File: config.mk
export PLATFORM = ihp-sg13g2
export DESIGN_NAME = fc_tile_scheduler_flat
export DESIGN_NICKNAME = d
export VERILOG_FILES = /design/src/rtl/fc_pkg.sv /design/src/rtl/fc_tile_scheduler_if.sv /design/src/rtl/fc_tile_counter.sv /design/src/rtl/fc_tile_scheduler.sv /design/src/flat_wrapper.sv
export SDC_FILE = /design/constraint.sdc
export NUM_CORES = 1
export LEC_CHECK = 0
export BUFFER_PORTS_ARGS = -buffer_cell sg13g2_buf_2
export CAP_MARGIN = 5
export CORE_UTILIZATION = 60
export CTS_CLUSTER_SIZE = 5
export DETAILED_ROUTE_END_ITERATION = 7
export GPL_TIMING_DRIVEN = 0
export PLACE_DENSITY = 0.94
export SYNTH_ARGS = -nofsm -noshare
export SYNTH_HDL_FRONTEND = slang
export SYNTH_HIERARCHICAL = 1
export SYNTH_SLANG_ARGS = --single-unit
export TNS_END_PERCENT = 50
File: constraint.sdc
create_clock -name clk -period 4.8 [get_ports clk]
set_input_delay 0.24 -clock clk [delete_from_list [all_inputs] [get_ports clk]]
set_output_delay 0.24 -clock clk [all_outputs]
set_load 0.02 [all_outputs]
File: src/rtl/fc_pkg.sv
// Shared definitions for the fully-connected layer control path: FSM state
// encodings, lane-select width and default widths for counts and addresses.
package fc_pkg;

    localparam int unsigned SEL_W      = 4;
    localparam int unsigned CNT_W_DEF  = 16;
    localparam int unsigned ADDR_W_DEF = 12;
    localparam int unsigned TILE_DEF   = 8;

    typedef enum logic [2:0] {
        ST_IDLE    = 3'd0,
        ST_LOAD    = 3'd1,
        ST_COMPUTE = 3'd2,
        ST_DRAIN   = 3'd3,
        ST_NEXT    = 3'd4,
        ST_FIN     = 3'd5
    } state_t;

endpackage

File: src/rtl/fc_tile_scheduler_if.sv
// Datapath-side bundle of the tile scheduler: loader, MAC array and output
// buffer handshakes. The scheduler is the master, the datapath the slave.
interface fc_tile_scheduler_if
    import fc_pkg::*;
#(
    parameter int unsigned CNT_W  = CNT_W_DEF,
    parameter int unsigned ADDR_W = ADDR_W_DEF
);
    logic              load_req;
    logic              load_ack;
    logic [CNT_W-1:0]  in_tile_idx;
    logic [CNT_W-1:0]  out_tile_idx;
    logic              mac_start;
    logic              acc_clear;
    logic              mac_done;
    logic [SEL_W-1:0]  sel_data;
    logic              wr_valid;
    logic              wr_ready;
    logic [ADDR_W-1:0] wr_addr;

    modport master (
        output load_req, in_tile_idx, out_tile_idx, mac_start, acc_clear,
               sel_data, wr_valid, wr_addr,
        input  load_ack, mac_done, wr_ready
    );

    modport slave (
        input  load_req, in_tile_idx, out_tile_idx, mac_start, acc_clear,
               sel_data, wr_valid, wr_addr,
        output load_ack, mac_done, wr_ready
    );
endinterface

File: src/rtl/fc_tile_counter.sv
// Tile index counter with a latched terminal value; is_last is registered so
// the scheduler can branch on it without a wide compare in its own path.
module fc_tile_counter #(
    parameter int unsigned CNT_W = 16
) (
    input  logic             clk,
    input  logic             rst,
    input  logic             i_load,
    input  logic [CNT_W-1:0] i_limit,
    input  logic             i_clr,
    input  logic             i_inc,
    output logic [CNT_W-1:0] o_cnt,
    output logic             o_is_last
);
    logic [CNT_W-1:0] r_cnt;
    logic [CNT_W-1:0] r_last_val;
    logic             r_is_last;
    logic [CNT_W-1:0] w_cnt_nxt;
    logic [CNT_W-1:0] w_last_nxt;

    always_comb begin
        w_cnt_nxt  = r_cnt;
        w_last_nxt = r_last_val;
        if (i_load) begin
            w_cnt_nxt  = '0;
            w_last_nxt = i_limit - CNT_W'(1);
        end else if (i_clr) begin
            w_cnt_nxt = '0;
        end else if (i_inc) begin
            w_cnt_nxt = r_cnt + CNT_W'(1);
        end
    end

    always_ff @(posedge clk) begin
        if (rst) begin
            r_cnt      <= '0;
            r_last_val <= '0;
            r_is_last  <= 1'b0;
        end else begin
            r_cnt      <= w_cnt_nxt;
            r_last_val <= w_last_nxt;
            r_is_last  <= (w_cnt_nxt == w_last_nxt);
        end
    end

    assign o_cnt     = r_cnt;
    assign o_is_last = r_is_last;
endmodule

File: src/rtl/fc_tile_scheduler.sv
// Fully-connected layer sequencer: walks the (out_tile, in_tile) grid, drives
// tile loads and MAC runs, then drains TILING_SIZE results per output tile.
module fc_tile_scheduler
    import fc_pkg::*;
#(
    parameter int unsigned DATA_WIDTH  = 16,
    parameter int unsigned TILING_SIZE = TILE_DEF,
    parameter int unsigned CNT_W       = CNT_W_DEF,
    parameter int unsigned ADDR_W      = ADDR_W_DEF
) (
    input  logic              clk,
    input  logic              rst,
    input  logic              i_start,
    input  logic [CNT_W-1:0]  i_num_in_tiles,
    input  logic [CNT_W-1:0]  i_num_out_tiles,
    input  logic [ADDR_W-1:0] i_out_base_addr,
    output logic              o_busy,
    output logic              o_done,
    fc_tile_scheduler_if.master bus
);
    if (TILING_SIZE < 2 || TILING_SIZE > 16 || DATA_WIDTH == 0) begin : g_param_check
        $error("fc_tile_scheduler: unsupported TILING_SIZE or DATA_WIDTH");
    end

    localparam logic [SEL_W-1:0] SEL_LAST = SEL_W'(TILING_SIZE - 1);

    state_t            r_state;
    logic              r_load_req;
    logic              r_mac_start;
    logic              r_acc_clear;
    logic              r_wr_valid;
    logic [SEL_W-1:0]  r_sel;
    logic [ADDR_W-1:0] r_base;
    logic [ADDR_W-1:0] r_wr_addr;
    logic              r_busy;
    logic              r_done;

    logic              w_accept;
    logic              w_in_last;
    logic              w_out_last;
    logic [CNT_W-1:0]  w_in_idx;
    logic [CNT_W-1:0]  w_out_idx;

    assign w_accept = (r_state == ST_IDLE) && i_start &&
                      (i_num_in_tiles != '0) && (i_num_out_tiles != '0);

    fc_tile_counter #(.CNT_W(CNT_W)) u_in_cnt (
        .clk       (clk),
        .rst       (rst),
        .i_load    (w_accept),
        .i_limit   (i_num_in_tiles),
        .i_clr     (r_state == ST_NEXT),
        .i_inc     ((r_state == ST_COMPUTE) && bus.mac_done && !w_in_last),
        .o_cnt     (w_in_idx),
        .o_is_last (w_in_last)
    );

    fc_tile_counter #(.CNT_W(CNT_W)) u_out_cnt (
        .clk       (clk),
        .rst       (rst),
        .i_load    (w_accept),
        .i_limit   (i_num_out_tiles),
        .i_clr     (1'b0),
        .i_inc     ((r_state == ST_NEXT) && !w_out_last),
        .o_cnt     (w_out_idx),
        .o_is_last (w_out_last)
    );

    // Control FSM; every handshake output is a register updated on transitions.
    always_ff @(posedge clk) begin
        if (rst) begin
            r_state     <= ST_IDLE;
            r_load_req  <= 1'b0;
            r_mac_start <= 1'b0;
            r_acc_clear <= 1'b0;
            r_wr_valid  <= 1'b0;
            r_sel       <= '0;
            r_base      <= '0;
            r_wr_addr   <= '0;
            r_busy      <= 1'b0;
            r_done      <= 1'b0;
        end else begin
            r_mac_start <= 1'b0;
            r_acc_clear <= 1'b0;
            r_done      <= 1'b0;
            case (r_state)
                ST_IDLE: begin
                    if (w_accept) begin
                        r_state    <= ST_LOAD;
                        r_load_req <= 1'b1;
                        r_busy     <= 1'b1;
                        r_base     <= i_out_base_addr;
                    end else if (i_start) begin
                        r_done <= 1'b1;
                    end
                end
                ST_LOAD: begin
                    if (bus.load_ack) begin
                        r_state     <= ST_COMPUTE;
                        r_load_req  <= 1'b0;
                        r_mac_start <= 1'b1;
                        r_acc_clear <= (w_in_idx == '0);
                    end
                end
                ST_COMPUTE: begin
                    if (bus.mac_done) begin
                        if (w_in_last) begin
                            r_state    <= ST_DRAIN;
                            r_wr_valid <= 1'b1;
                            r_sel      <= '0;
                            r_wr_addr  <= r_base + ADDR_W'(w_out_idx) * ADDR_W'(TILING_SIZE);
                        end else begin
                            r_state    <= ST_LOAD;
                            r_load_req <= 1'b1;
                        end
                    end
                end
                ST_DRAIN: begin
                    if (bus.wr_ready) begin
                        if (r_sel == SEL_LAST) begin
                            r_state    <= ST_NEXT;
                            r_wr_valid <= 1'b0;
                        end else begin
                            r_sel     <= r_sel + SEL_W'(1);
                            r_wr_addr <= r_wr_addr + ADDR_W'(1);
                        end
                    end
                end
                ST_NEXT: begin
                    if (w_out_last) begin
                        r_state <= ST_FIN;
                    end else begin
                        r_state    <= ST_LOAD;
                        r_load_req <= 1'b1;
                    end
                end
                ST_FIN: begin
                    r_state <= ST_IDLE;
                    r_busy  <= 1'b0;
                    r_done  <= 1'b1;
                end
                default: r_state <= ST_IDLE;
            endcase
        end
    end

    assign bus.load_req     = r_load_req;
    assign bus.in_tile_idx  = w_in_idx;
    assign bus.out_tile_idx = w_out_idx;
    assign bus.mac_start    = r_mac_start;
    assign bus.acc_clear    = r_acc_clear;
    assign bus.sel_data     = r_sel;
    assign bus.wr_valid     = r_wr_valid;
    assign bus.wr_addr      = r_wr_addr;
    assign o_busy           = r_busy;
    assign o_done           = r_done;
endmodule

File: src/flat_wrapper.sv
// flat-port wrapper written by rule: the top's interface ports become plain ports
module fc_tile_scheduler_flat import fc_pkg::*;
#(
    parameter int unsigned DATA_WIDTH  = 16,
    parameter int unsigned TILING_SIZE = TILE_DEF,
    parameter int unsigned CNT_W       = CNT_W_DEF,
    parameter int unsigned ADDR_W      = ADDR_W_DEF
)
  (clk, rst, i_start, i_num_in_tiles, i_num_out_tiles, i_out_base_addr, o_busy, o_done, bus_load_req, bus_in_tile_idx, bus_out_tile_idx, bus_mac_start, bus_acc_clear, bus_sel_data, bus_wr_valid, bus_wr_addr, bus_load_ack, bus_mac_done, bus_wr_ready);
  fc_tile_scheduler_if #(.CNT_W(CNT_W), .ADDR_W(ADDR_W)) bus_i ();
  input  logic clk;
  input  logic rst;
  input  logic i_start;
  input  logic [CNT_W-1:0] i_num_in_tiles;
  input  logic [CNT_W-1:0] i_num_out_tiles;
  input  logic [ADDR_W-1:0] i_out_base_addr;
  output logic o_busy;
  output logic o_done;
  output wire logic [$bits(bus_i.load_req)-1:0] bus_load_req;
  output wire logic [$bits(bus_i.in_tile_idx)-1:0] bus_in_tile_idx;
  output wire logic [$bits(bus_i.out_tile_idx)-1:0] bus_out_tile_idx;
  output wire logic [$bits(bus_i.mac_start)-1:0] bus_mac_start;
  output wire logic [$bits(bus_i.acc_clear)-1:0] bus_acc_clear;
  output wire logic [$bits(bus_i.sel_data)-1:0] bus_sel_data;
  output wire logic [$bits(bus_i.wr_valid)-1:0] bus_wr_valid;
  output wire logic [$bits(bus_i.wr_addr)-1:0] bus_wr_addr;
  input wire logic [$bits(bus_i.load_ack)-1:0] bus_load_ack;
  input wire logic [$bits(bus_i.mac_done)-1:0] bus_mac_done;
  input wire logic [$bits(bus_i.wr_ready)-1:0] bus_wr_ready;
  assign bus_load_req = bus_i.load_req;
  assign bus_in_tile_idx = bus_i.in_tile_idx;
  assign bus_out_tile_idx = bus_i.out_tile_idx;
  assign bus_mac_start = bus_i.mac_start;
  assign bus_acc_clear = bus_i.acc_clear;
  assign bus_sel_data = bus_i.sel_data;
  assign bus_wr_valid = bus_i.wr_valid;
  assign bus_wr_addr = bus_i.wr_addr;
  assign bus_i.load_ack = bus_load_ack;
  assign bus_i.mac_done = bus_mac_done;
  assign bus_i.wr_ready = bus_wr_ready;
  fc_tile_scheduler #(.DATA_WIDTH(DATA_WIDTH), .TILING_SIZE(TILING_SIZE), .CNT_W(CNT_W), .ADDR_W(ADDR_W)) u_core (.clk(clk), .rst(rst), .i_start(i_start), .i_num_in_tiles(i_num_in_tiles), .i_num_out_tiles(i_num_out_tiles), .i_out_base_addr(i_out_base_addr), .o_busy(o_busy), .o_done(o_done), .bus(bus_i));
endmodule
==> results.sh, run 1 <==
export IMPL_cp_arrival_ns=3.63
export IMPL_dr_pass1_iters=5
export IMPL_power_density_nw_per_um2=150.1
export IMPL_r2r_end="u_core/u_out_cnt/o_is_last"
export IMPL_worstSetupEndpointType="flop"
export IMPL_io_buffers=103
export IMPL_setup_tns_final_ns=0
export IMPL_drive_above_1_share_pct=13.41
export IMPL_cts_buffer_depth=2
export IMPL_slew_violations=0
export IMPL_drt_iter0_markers=750
export IMPL_post_cts_setup_buffers=0
export IMPL_p_leak_nw=443.3
export IMPL_r2r_slack_ns=1.34
export IMPL_dp_hpwl_mm=24.85
export IMPL_critPathTopFamily="buffers and inverters"
export IMPL_maxSlewHeadroom_pct=84.33
export IMPL_wirelength_mm=31.81
export IMPL_nets=1281
export IMPL_ant_nets=0
export IMPL_cts_hold_buf=0
export IMPL_max_cap_violations=0
export IMPL_critPathLaunch="u_core/r_state[2]"
export IMPL_syn_inst=960
export IMPL_grt_overflow=0
export IMPL_antenna_cells=0
export IMPL_cts_tree="done"
export IMPL_core_um2=22220
export IMPL_r2r_start="u_core/r_state[2]"
export IMPL_irDropWorstVdd_mv=6.818
export IMPL_synth_seq_cells=103
export IMPL_ios=104
export IMPL_rr_worst_depth=20
export IMPL_cp_endpoint="u_core/u_out_cnt/o_is_last"
export IMPL_timing_critical_path_buf_inv=15
export IMPL_period_share_pct=72.12
export IMPL_synth_cell_types=39
export IMPL_max_freq_mhz=288.9
export IMPL_clk_latency_ns=0.30
export IMPL_syn_area_per_cell_um2=14.27
export IMPL_slowest_stage="buf_1"
export IMPL_rsz0062_at_grt="no"
export IMPL_cts_max_level=4
export IMPL_cpMostUsedCell="buf_1"
export IMPL_wl_per_cell_um=25.70
export IMPL_cts_inserted_buffers=17
export IMPL_cts_repair_resized=0
export IMPL_dpl_worst_slack_ns=1.296
export IMPL_setup_ws_ns=1.338
export IMPL_setup_viol=0
export IMPL_run_status="finished with violations"
export IMPL_grtUsageTotal_pct=12.31
export IMPL_period_needed_ns=3.462
export IMPL_fanout_violations=1
export IMPL_hold_viol_final=0
export IMPL_worst_clock_skew_ns=0.006396
export IMPL_via_per_inst=6.434
export IMPL_start_kind="flop"
export IMPL_grt_max_degree=17
export IMPL_clkTransAtPathRegs_ns=0.03
export IMPL_die_y_um=186.1
export IMPL_path_depth=20
export IMPL_grt_pass1_wl_mm=49.87
export IMPL_route_detailed_drc=0
export IMPL_yosysSeqAreaShare_pct=36.83
export IMPL_yosysWarnings=6
export IMPL_violations="max-fanout violations"
export IMPL_die_w_um=186.1
export IMPL_synth_area_um2=13700
export IMPL_max_stage_delay_ns=0.23
export IMPL_clock_tree_root_cell="buf_8"
export IMPL_via_count=7965
export IMPL_initial_core_util_pct=61.67
export IMPL_min_path_type="input pin to flop"
export IMPL_worst_slew_pin_slew_ns=0.3929
export IMPL_critPathKind="flop to flop"
export IMPL_antenna_found_initial=0
export IMPL_n_tap_cell=0
export IMPL_areaGrowthSynthToFinish_pct=20.54
export IMPL_cts_sinks=103
export IMPL_first_global_vias=7562
export IMPL_dieArea_um2=34640
export IMPL_rows=39
export IMPL_place_congestion=0.5445
export IMPL_worstPathCellList="buf_1 > buf_1 > nor3_1 > nand3_1 > buf_1 > inv_1 > buf_1 > buf_1 > buf_1 > buf_4 > buf_1 > buf_1 > buf_1 > buf_1 > buf_1 > buf_4 > buf_1 > nand3b_1 > a221oi_1 > and4_1"
export IMPL_cp_required_ns=4.97
export IMPL_path_max_fanout=8
==> power breakdown <==
| group | switching (mW) | internal, mW |
|---|---|---|
| registers | 0.0321 | 1.24 |
| logic | 0.266 | 0.170 |
| clock network | 0.262 | 0.505 |
| total | 0.560 | 1.92 |
==> cells by family (layout without fill, tap and decap cells) <==
logic type                after synthesis  count (layout)  synth area share, %
muxes                                  11              11                1.748
buffers and inverters                  86             264                5.125
other                                   4             104               0.2119
and+or+nand+nor                       502             502                34.84
DFF                                   103             103                36.83
xor gates and xnor gates               75              75                7.945
AOI/OAI and AO/OA                     179             179                13.31
==> cell usage in the layout, fill, tap and decap left out, drive strengths merged <==
master	n
a21o	9
a21oi	76
a221oi	21
a22oi	11
and2	30
and3	28
and4	15
buf	219
dfrbpq	103
inv	45
mux2	9
mux4	2
nand2	103
nand2b	13
nand3	27
nand3b	16
nand4	25
nor2	100
nor2b	22
nor3	44
nor4	44
o21ai	62
or2	16
or3	6
or4	13
tiehi	103
tielo	1
xnor2	51
xor2	24
==> routing by layer <==
metal	GRT usage, %	up-vias	routed length (um)
Metal1	-	3928	-
Metal2	31.84	3575	16010
Metal3	18.29	449	13420
Metal4	0.5682	13	2310
Metal5	0	-	79
==> layout make-up <==
cell class | instances | area, um2
flip-flops and latches | 103 | 5046
plain buffers | 50 | 506.2
clock buffers | 17 | 749.3
fillers | 1050 | 5703
tie cells | 104 | 754.8
repair buffers | 152 | 1290
clock inverters | 9 | 48.99
inverters | 36 | 196.0
multi-input cells | 767 | 7925
==> cells in the mapped netlist <==
master,count,share of area (%)
or2_2,1,0.079
buf_1,31,1.6
or3_2,2,0.21
mux4_1,2,0.56
a22oi_1,11,0.87
nand3b_1,16,1.5
o21ai_1,62,4.1
nand4_1,25,2.0
a21oi_2,6,0.64
or3_1,4,0.37
nor2b_1,22,1.5
inv_1,36,1.4
tielo,1,0.053
nor3_2,4,0.48
xnor2_1,51,5.4
dfrbpq_1,103,37
nand2b_1,13,0.86
and3_2,4,0.37
nand2_2,2,0.16
tiehi,3,0.16
nand3_1,27,1.8
or4_1,13,1.4
nor4_2,8,1.3
a21o_1,9,0.83
nand2_1,101,5.3
and3_1,24,2.2
buf_4,12,1.3
a221oi_1,21,2.2
buf_8,3,0.52
and2_1,30,2.0
or2_1,15,0.99
mux2_1,9,1.2
nor3_1,40,2.6
a21oi_1,70,4.6
and4_1,15,1.6
nor4_1,36,2.9
buf_2,4,0.26
xor2_1,24,2.5
nor2_1,100,5.3
==> flip-flops by register name (all words and copies together) (netlist names) <==
| register | count |
|---|---|
| u_core/u_out_cnt/r_last_val | 16 |
| u_core/o_busy | 1 |
| u_core/u_in_cnt/o_cnt | 16 |
| u_core/bus.load_req | 1 |
| u_core/bus.acc_clear | 1 |
| u_core/bus.wr_valid | 1 |
| u_core/u_out_cnt/o_cnt | 16 |
| u_core/u_in_cnt/o_is_last | 1 |
| u_core/r_state | 3 |
| u_core/o_done | 1 |
| u_core/bus.sel_data | 4 |
| u_core/bus.mac_start | 1 |
| u_core/r_base | 12 |
| u_core/u_in_cnt/r_last_val | 16 |
| u_core/u_out_cnt/o_is_last | 1 |
| u_core/bus.wr_addr | 12 |
==> worst reg2reg max path, delay by kind of cell, from the launching register on <==
kind | cells | stage delay [ns]
DFF | 1 | 0.19
and+or+nand+nor | 4 | 0.66
AOI/OAI and AO/OA | 1 | 0.21
buffers and inverters | 15 | 2.29
==> worst min path at each step <==
| stage | end | startpoint | cells after the start | slack [ns] |
|---|---|---|---|---|
| CTS | u_core/r_base[5] | i_out_base_addr[5] | 3 | 0.08 |
| floorplan | u_core/r_base[0] | u_core/r_base[0] | 2 | 0.27 |
| global placement | u_core/bus.sel_data[3] | u_core/bus.sel_data[3] | 1 | 0.27 |
| global route | u_core/r_base[5] | i_out_base_addr[5] | 3 | 0.08 |
| finish | u_core/r_base[5] | i_out_base_addr[5] | 3 | 0.11 |
| detailed placement | u_core/bus.sel_data[3] | u_core/bus.sel_data[3] | 1 | 0.29 |
==> through the flow <==
stage / hold slack, ns / instance area [um2] / cells / util, % / total power, mW
final: 0.1101 / 16520 / 1238 / 74.33 / 2.479
after global routing: 0.07776 / 16520 / 1238 / 74.33 / 2.562
after CTS: 0.08093 / 16520 / 1238 / 74.33 / 2.475
after detailed placement: 0.2867 / 15720 / 1212 / 70.74 / 1.706
after global placement: 0.2745 / 15360 / 1163 / 69.14 / 1.672
after floorplan: 0.2730 / 14430 / 1060 / - / 1.568
Note: power is estimated with default switching activity, not from simulation.
==> run 2, diff against run 1 <==
--- a/config.mk
+++ b/config.mk
@@ -5,13 +5,14 @@
 export SDC_FILE = /design/constraint.sdc
 export NUM_CORES = 1
 export LEC_CHECK = 0
+export ABC_AREA = 1
 export BUFFER_PORTS_ARGS = -buffer_cell sg13g2_buf_2
 export CAP_MARGIN = 5
-export CORE_UTILIZATION = 60
+export CORE_UTILIZATION = 53
 export CTS_CLUSTER_SIZE = 5
 export DETAILED_ROUTE_END_ITERATION = 7
 export GPL_TIMING_DRIVEN = 0
-export PLACE_DENSITY = 0.94
+export PLACE_DENSITY = 0.9
 export SYNTH_ARGS = -nofsm -noshare
 export SYNTH_HDL_FRONTEND = slang
 export SYNTH_HIERARCHICAL = 1
==> constraint.sdc (replaced) <==
create_clock -name clk -period 2.9 [get_ports clk]
set_input_delay 0.145 -clock clk [delete_from_list [all_inputs] [get_ports clk]]
set_output_delay 0.145 -clock clk [all_outputs]
set_load 0.02 [all_outputs]
==> results.sh, run 2 <==
export IMPL_antenna_found_initial=0
export IMPL_cts_max_level=4
export IMPL_worstSetupEndpointType="flop"
export IMPL_switching_share_pct=26.25
export IMPL_cts_tree="done"
export IMPL_grt_max_degree=17
export IMPL_max_cap_violations=0
export IMPL_route_detailed_drc=0
export IMPL_setup_tns_final_ns=0
export IMPL_period_share_pct=88.70
export IMPL_areaGrowthSynthToFinish_pct=23.34
export IMPL_final_common_cell="nand2_1"
export IMPL_syn_area_per_cell_um2=13.41
export IMPL_setup_viol=0
export IMPL_antenna_cells=0
export IMPL_irDropWorstVdd_mv=30.84
export IMPL_run_status="finished with violations"
export IMPL_synth_main_ff_cell="dfrbpq_1"
export IMPL_synthSimpleGateAreaFrac_pct=36.25
export IMPL_cp_arrival_ns=2.74
export IMPL_rows=38
export IMPL_synth_xor_area_share_pct=4.543
export IMPL_yosysSeqAreaShare_pct=43.86
export IMPL_ios=104
export IMPL_initial_core_util_pct=54.52
export IMPL_pwr_share_clk_pct=26.2
export IMPL_synth_top_area_share_pct=43.86
export IMPL_dieArea_um2=33240
export IMPL_die_w_um=182.3
export IMPL_first_global_vias=5905
export IMPL_min_delay_path_depth=2
export IMPL_cts_buffer_depth=2
export IMPL_cts_inserted_buffers=17
export IMPL_grt_pass1_wl_mm=37.63
export IMPL_power_density_nw_per_um2=338.1
export IMPL_min_path_type="input pin to flop"
export IMPL_synth_cell_types=31
export IMPL_worst_clock_skew_ns=0.007137
export IMPL_yosysWarnings=6
export IMPL_wirelength_mm=24.00
export IMPL_final_util_pct=67.25
export IMPL_synth_mux_area_share_pct=0
export IMPL_synth_comb_area_leader="simple AND/OR/NAND/NOR gates"
export IMPL_place_congestion=0.5123
export IMPL_via_per_inst=5.600
export IMPL_dr_pass1_iters=5
export IMPL_rsz0062_at_grt="no"
export IMPL_maxSlewHeadroom_pct=88.63
export IMPL_core_um2=21100
export IMPL_cts_sinks=103
export IMPL_synth_top_cell_by_area="dfrbpq_1"
export IMPL_dp_hpwl_mm=19.21
export IMPL_via_count=6250
export IMPL_hold_viol_final=0
export IMPL_register_area_um2=5046
export IMPL_setup_ws_ns=0.3276
export IMPL_wl_per_cell_um=21.50
export IMPL_nets=1159
export IMPL_critPathKind="flop to flop"
export IMPL_pwr_share_comb_pct=25.1
export IMPL_nFillCells=1068
export IMPL_syn_inst=858
export IMPL_n_tap_cell=0
export IMPL_synth_most_common_cell="nand2_1"
export IMPL_cp_required_ns=3.06
export IMPL_ant_nets=0
export IMPL_p_leak_nw=508.9
export IMPL_slew_violations=0
export IMPL_dpl_worst_slack_ns=0.1332
export IMPL_synthTopCellsByArea="dfrbpq_1, nand2_1, nor2_1, nand3_1, a21oi_1"
export IMPL_grtUsageTotal_pct=9.839
export IMPL_clock_tree_root_cell="buf_8"
export IMPL_p_seq_share_pct=48.7
export IMPL_worst_slew_pin_slew_ns=0.2852
export IMPL_clkTransAtPathRegs_ns=0.03
export IMPL_path_max_fanout=8
export IMPL_final_cell_mix="nand2_1, nor2_1, buf_2, dfrbpq_1, tiehi"
export IMPL_rr_worst_depth=23
export IMPL_grt_overflow=0
export IMPL_drive_above_1_share_pct=15.86
export IMPL_synth_area_um2=11500
export IMPL_yosys_top_cells_count="nand2_1, nor2_1, dfrbpq_1, inv_1, nand3_1"
export IMPL_fanout_violations=1
export IMPL_p_sw_mw=1.259
export IMPL_p_total_mw=4.798
export IMPL_synth_compound_area_share_pct=8.801
export IMPL_cts_hold_buf=0
export IMPL_max_freq_mhz=388.7
export IMPL_intPower_mw=3.538
export IMPL_drt_iter0_markers=350
export IMPL_die_y_um=182.3
export IMPL_period_needed_ns=2.572
export IMPL_final_cells=1116
export IMPL_violations="max-fanout violations"
export IMPL_dpl_cell_count=1089
export IMPL_synth_seq_cells=103
export IMPL_clk_latency_ns=0.30
export IMPL_start_kind="flop"
export IMPL_io_buffers=103
export IMPL_multi_input_comb_area_um2=5712
==> run 2: cell count changes in the layout (fill, tap and decap cells not counted), sizes merged, moves of 18 or more <==
| cell | delta |
|---|---|
| a21oi | -18 |
| nand2 | +70 |
| nand2b | +26 |
| nor2 | +26 |
| and3 | -28 |
| buf | -47 |
| o21ai | -18 |
| xnor2 | -27 |
| nand3 | +39 |
| nor4 | -32 |
| and2 | -20 |
| inv | +58 |
==> run 2: layer usage <==
| layer | vias up | routed length, um | part of all wire, % | GRT usage (%) |
|---|---|---|---|---|
| Metal1 | 3259 | - | - | - |
| Metal2 | 2719 | 12610 | 53 | 25.77 |
| Metal3 | 261 | 9719 | 41 | 14.17 |
| Metal4 | 11 | 1612 | 6.7 | 0.8375 |
| Metal5 | - | 53 | 0.22 | 0 |
==> run 2: logic make-up (layout without fill, tap and decap cells) <==
| kind of cell | Yosys count | in the layout |
|---|---|---|
| xor+xnor | 36 | 36 |
| compound gates | 108 | 108 |
| flops | 103 | 103 |
| simple gates | 490 | 490 |
| buf+inv | 117 | 275 |
| other cells | 4 | 104 |
==> run 2: what timing repair did <==
| action | in CTS | in global routing |
|---|---|---|
| hold endpoints to repair | 0 | 0 |
| setup endpoints to repair | 0 | 1 |
| setup buffers | 0 | 1 |
| gates resized for setup | 0 | 2 |
==> run 2: worst max-delay path, stage by stage (launching register included) <==
cell and delay (ns):
dfrbpq_1 0.24, nor3_1 0.08, and2_1 0.09, and2_1 0.08
nand2_2 0.09, inv_1 0.09, buf_1 0.17, nor2_2 0.19
inv_1 0.14, nor3_1 0.20, nand2_1 0.09, o21ai_1 0.05
nand2_1 0.07, nor2_1 0.06, nand2_1 0.05, nor2_1 0.06
nand2_1 0.06, nor2_1 0.09, nand2_1 0.07, nor2_1 0.09
nand3_1 0.09, nor2_1 0.07, nand3_1 0.09, nor3_2 0.11
==> run 2: cell type report <==
| type | instances | share of cell area (%) |
|---|---|---|
| tie | 104 | 5.320 |
| multi-input combinational | 634 | 40.26 |
| clock buffer | 17 | 5.281 |
| sequential | 103 | 35.56 |
| buffer | 23 | 1.458 |
| inverter | 94 | 3.645 |
| clock inverter | 9 | 0.3453 |
| timing repair buffer | 132 | 8.133 |
==> run 2: final timing paths <==
check / startpoint / slack (ns) / end
worst max-delay path: u_core/r_state[0] / 0.33 / u_core/u_in_cnt/o_is_last
worst min-delay path: rst / 0.03 / u_core/u_out_cnt/r_last_val[0]
worst max register to register: u_core/r_state[0] / 0.33 / u_core/u_in_cnt/o_is_last
worst min register to register: u_core/bus.load_req / 0.29 / u_core/bus.load_req
==> run 2: power by group through the flow <==
stage | Clock [mW] | Combinational [mW] | Sequential [mW]
5_1_grt | 1.34 | 1.34 | 2.35
4_1_cts | 1.28 | 1.19 | 2.34
3_3_place_gp | 0 | 1.08 | 2.34
6_report | 1.26 | 1.21 | 2.34
3_5_place_dp | 0 | 1.17 | 2.35
2_1_floorplan | 0 | 0.796 | 2.37
==> run 2: metrics by stage <==
step	hold WS (ns)	cell area, um2
after floorplan	0.2037	12230
after global placement	0.2742	13160
after detailed placement	0.2865	13370
after CTS	0.01877	14170
after global routing	0.01980	14190
final	0.02863	14190
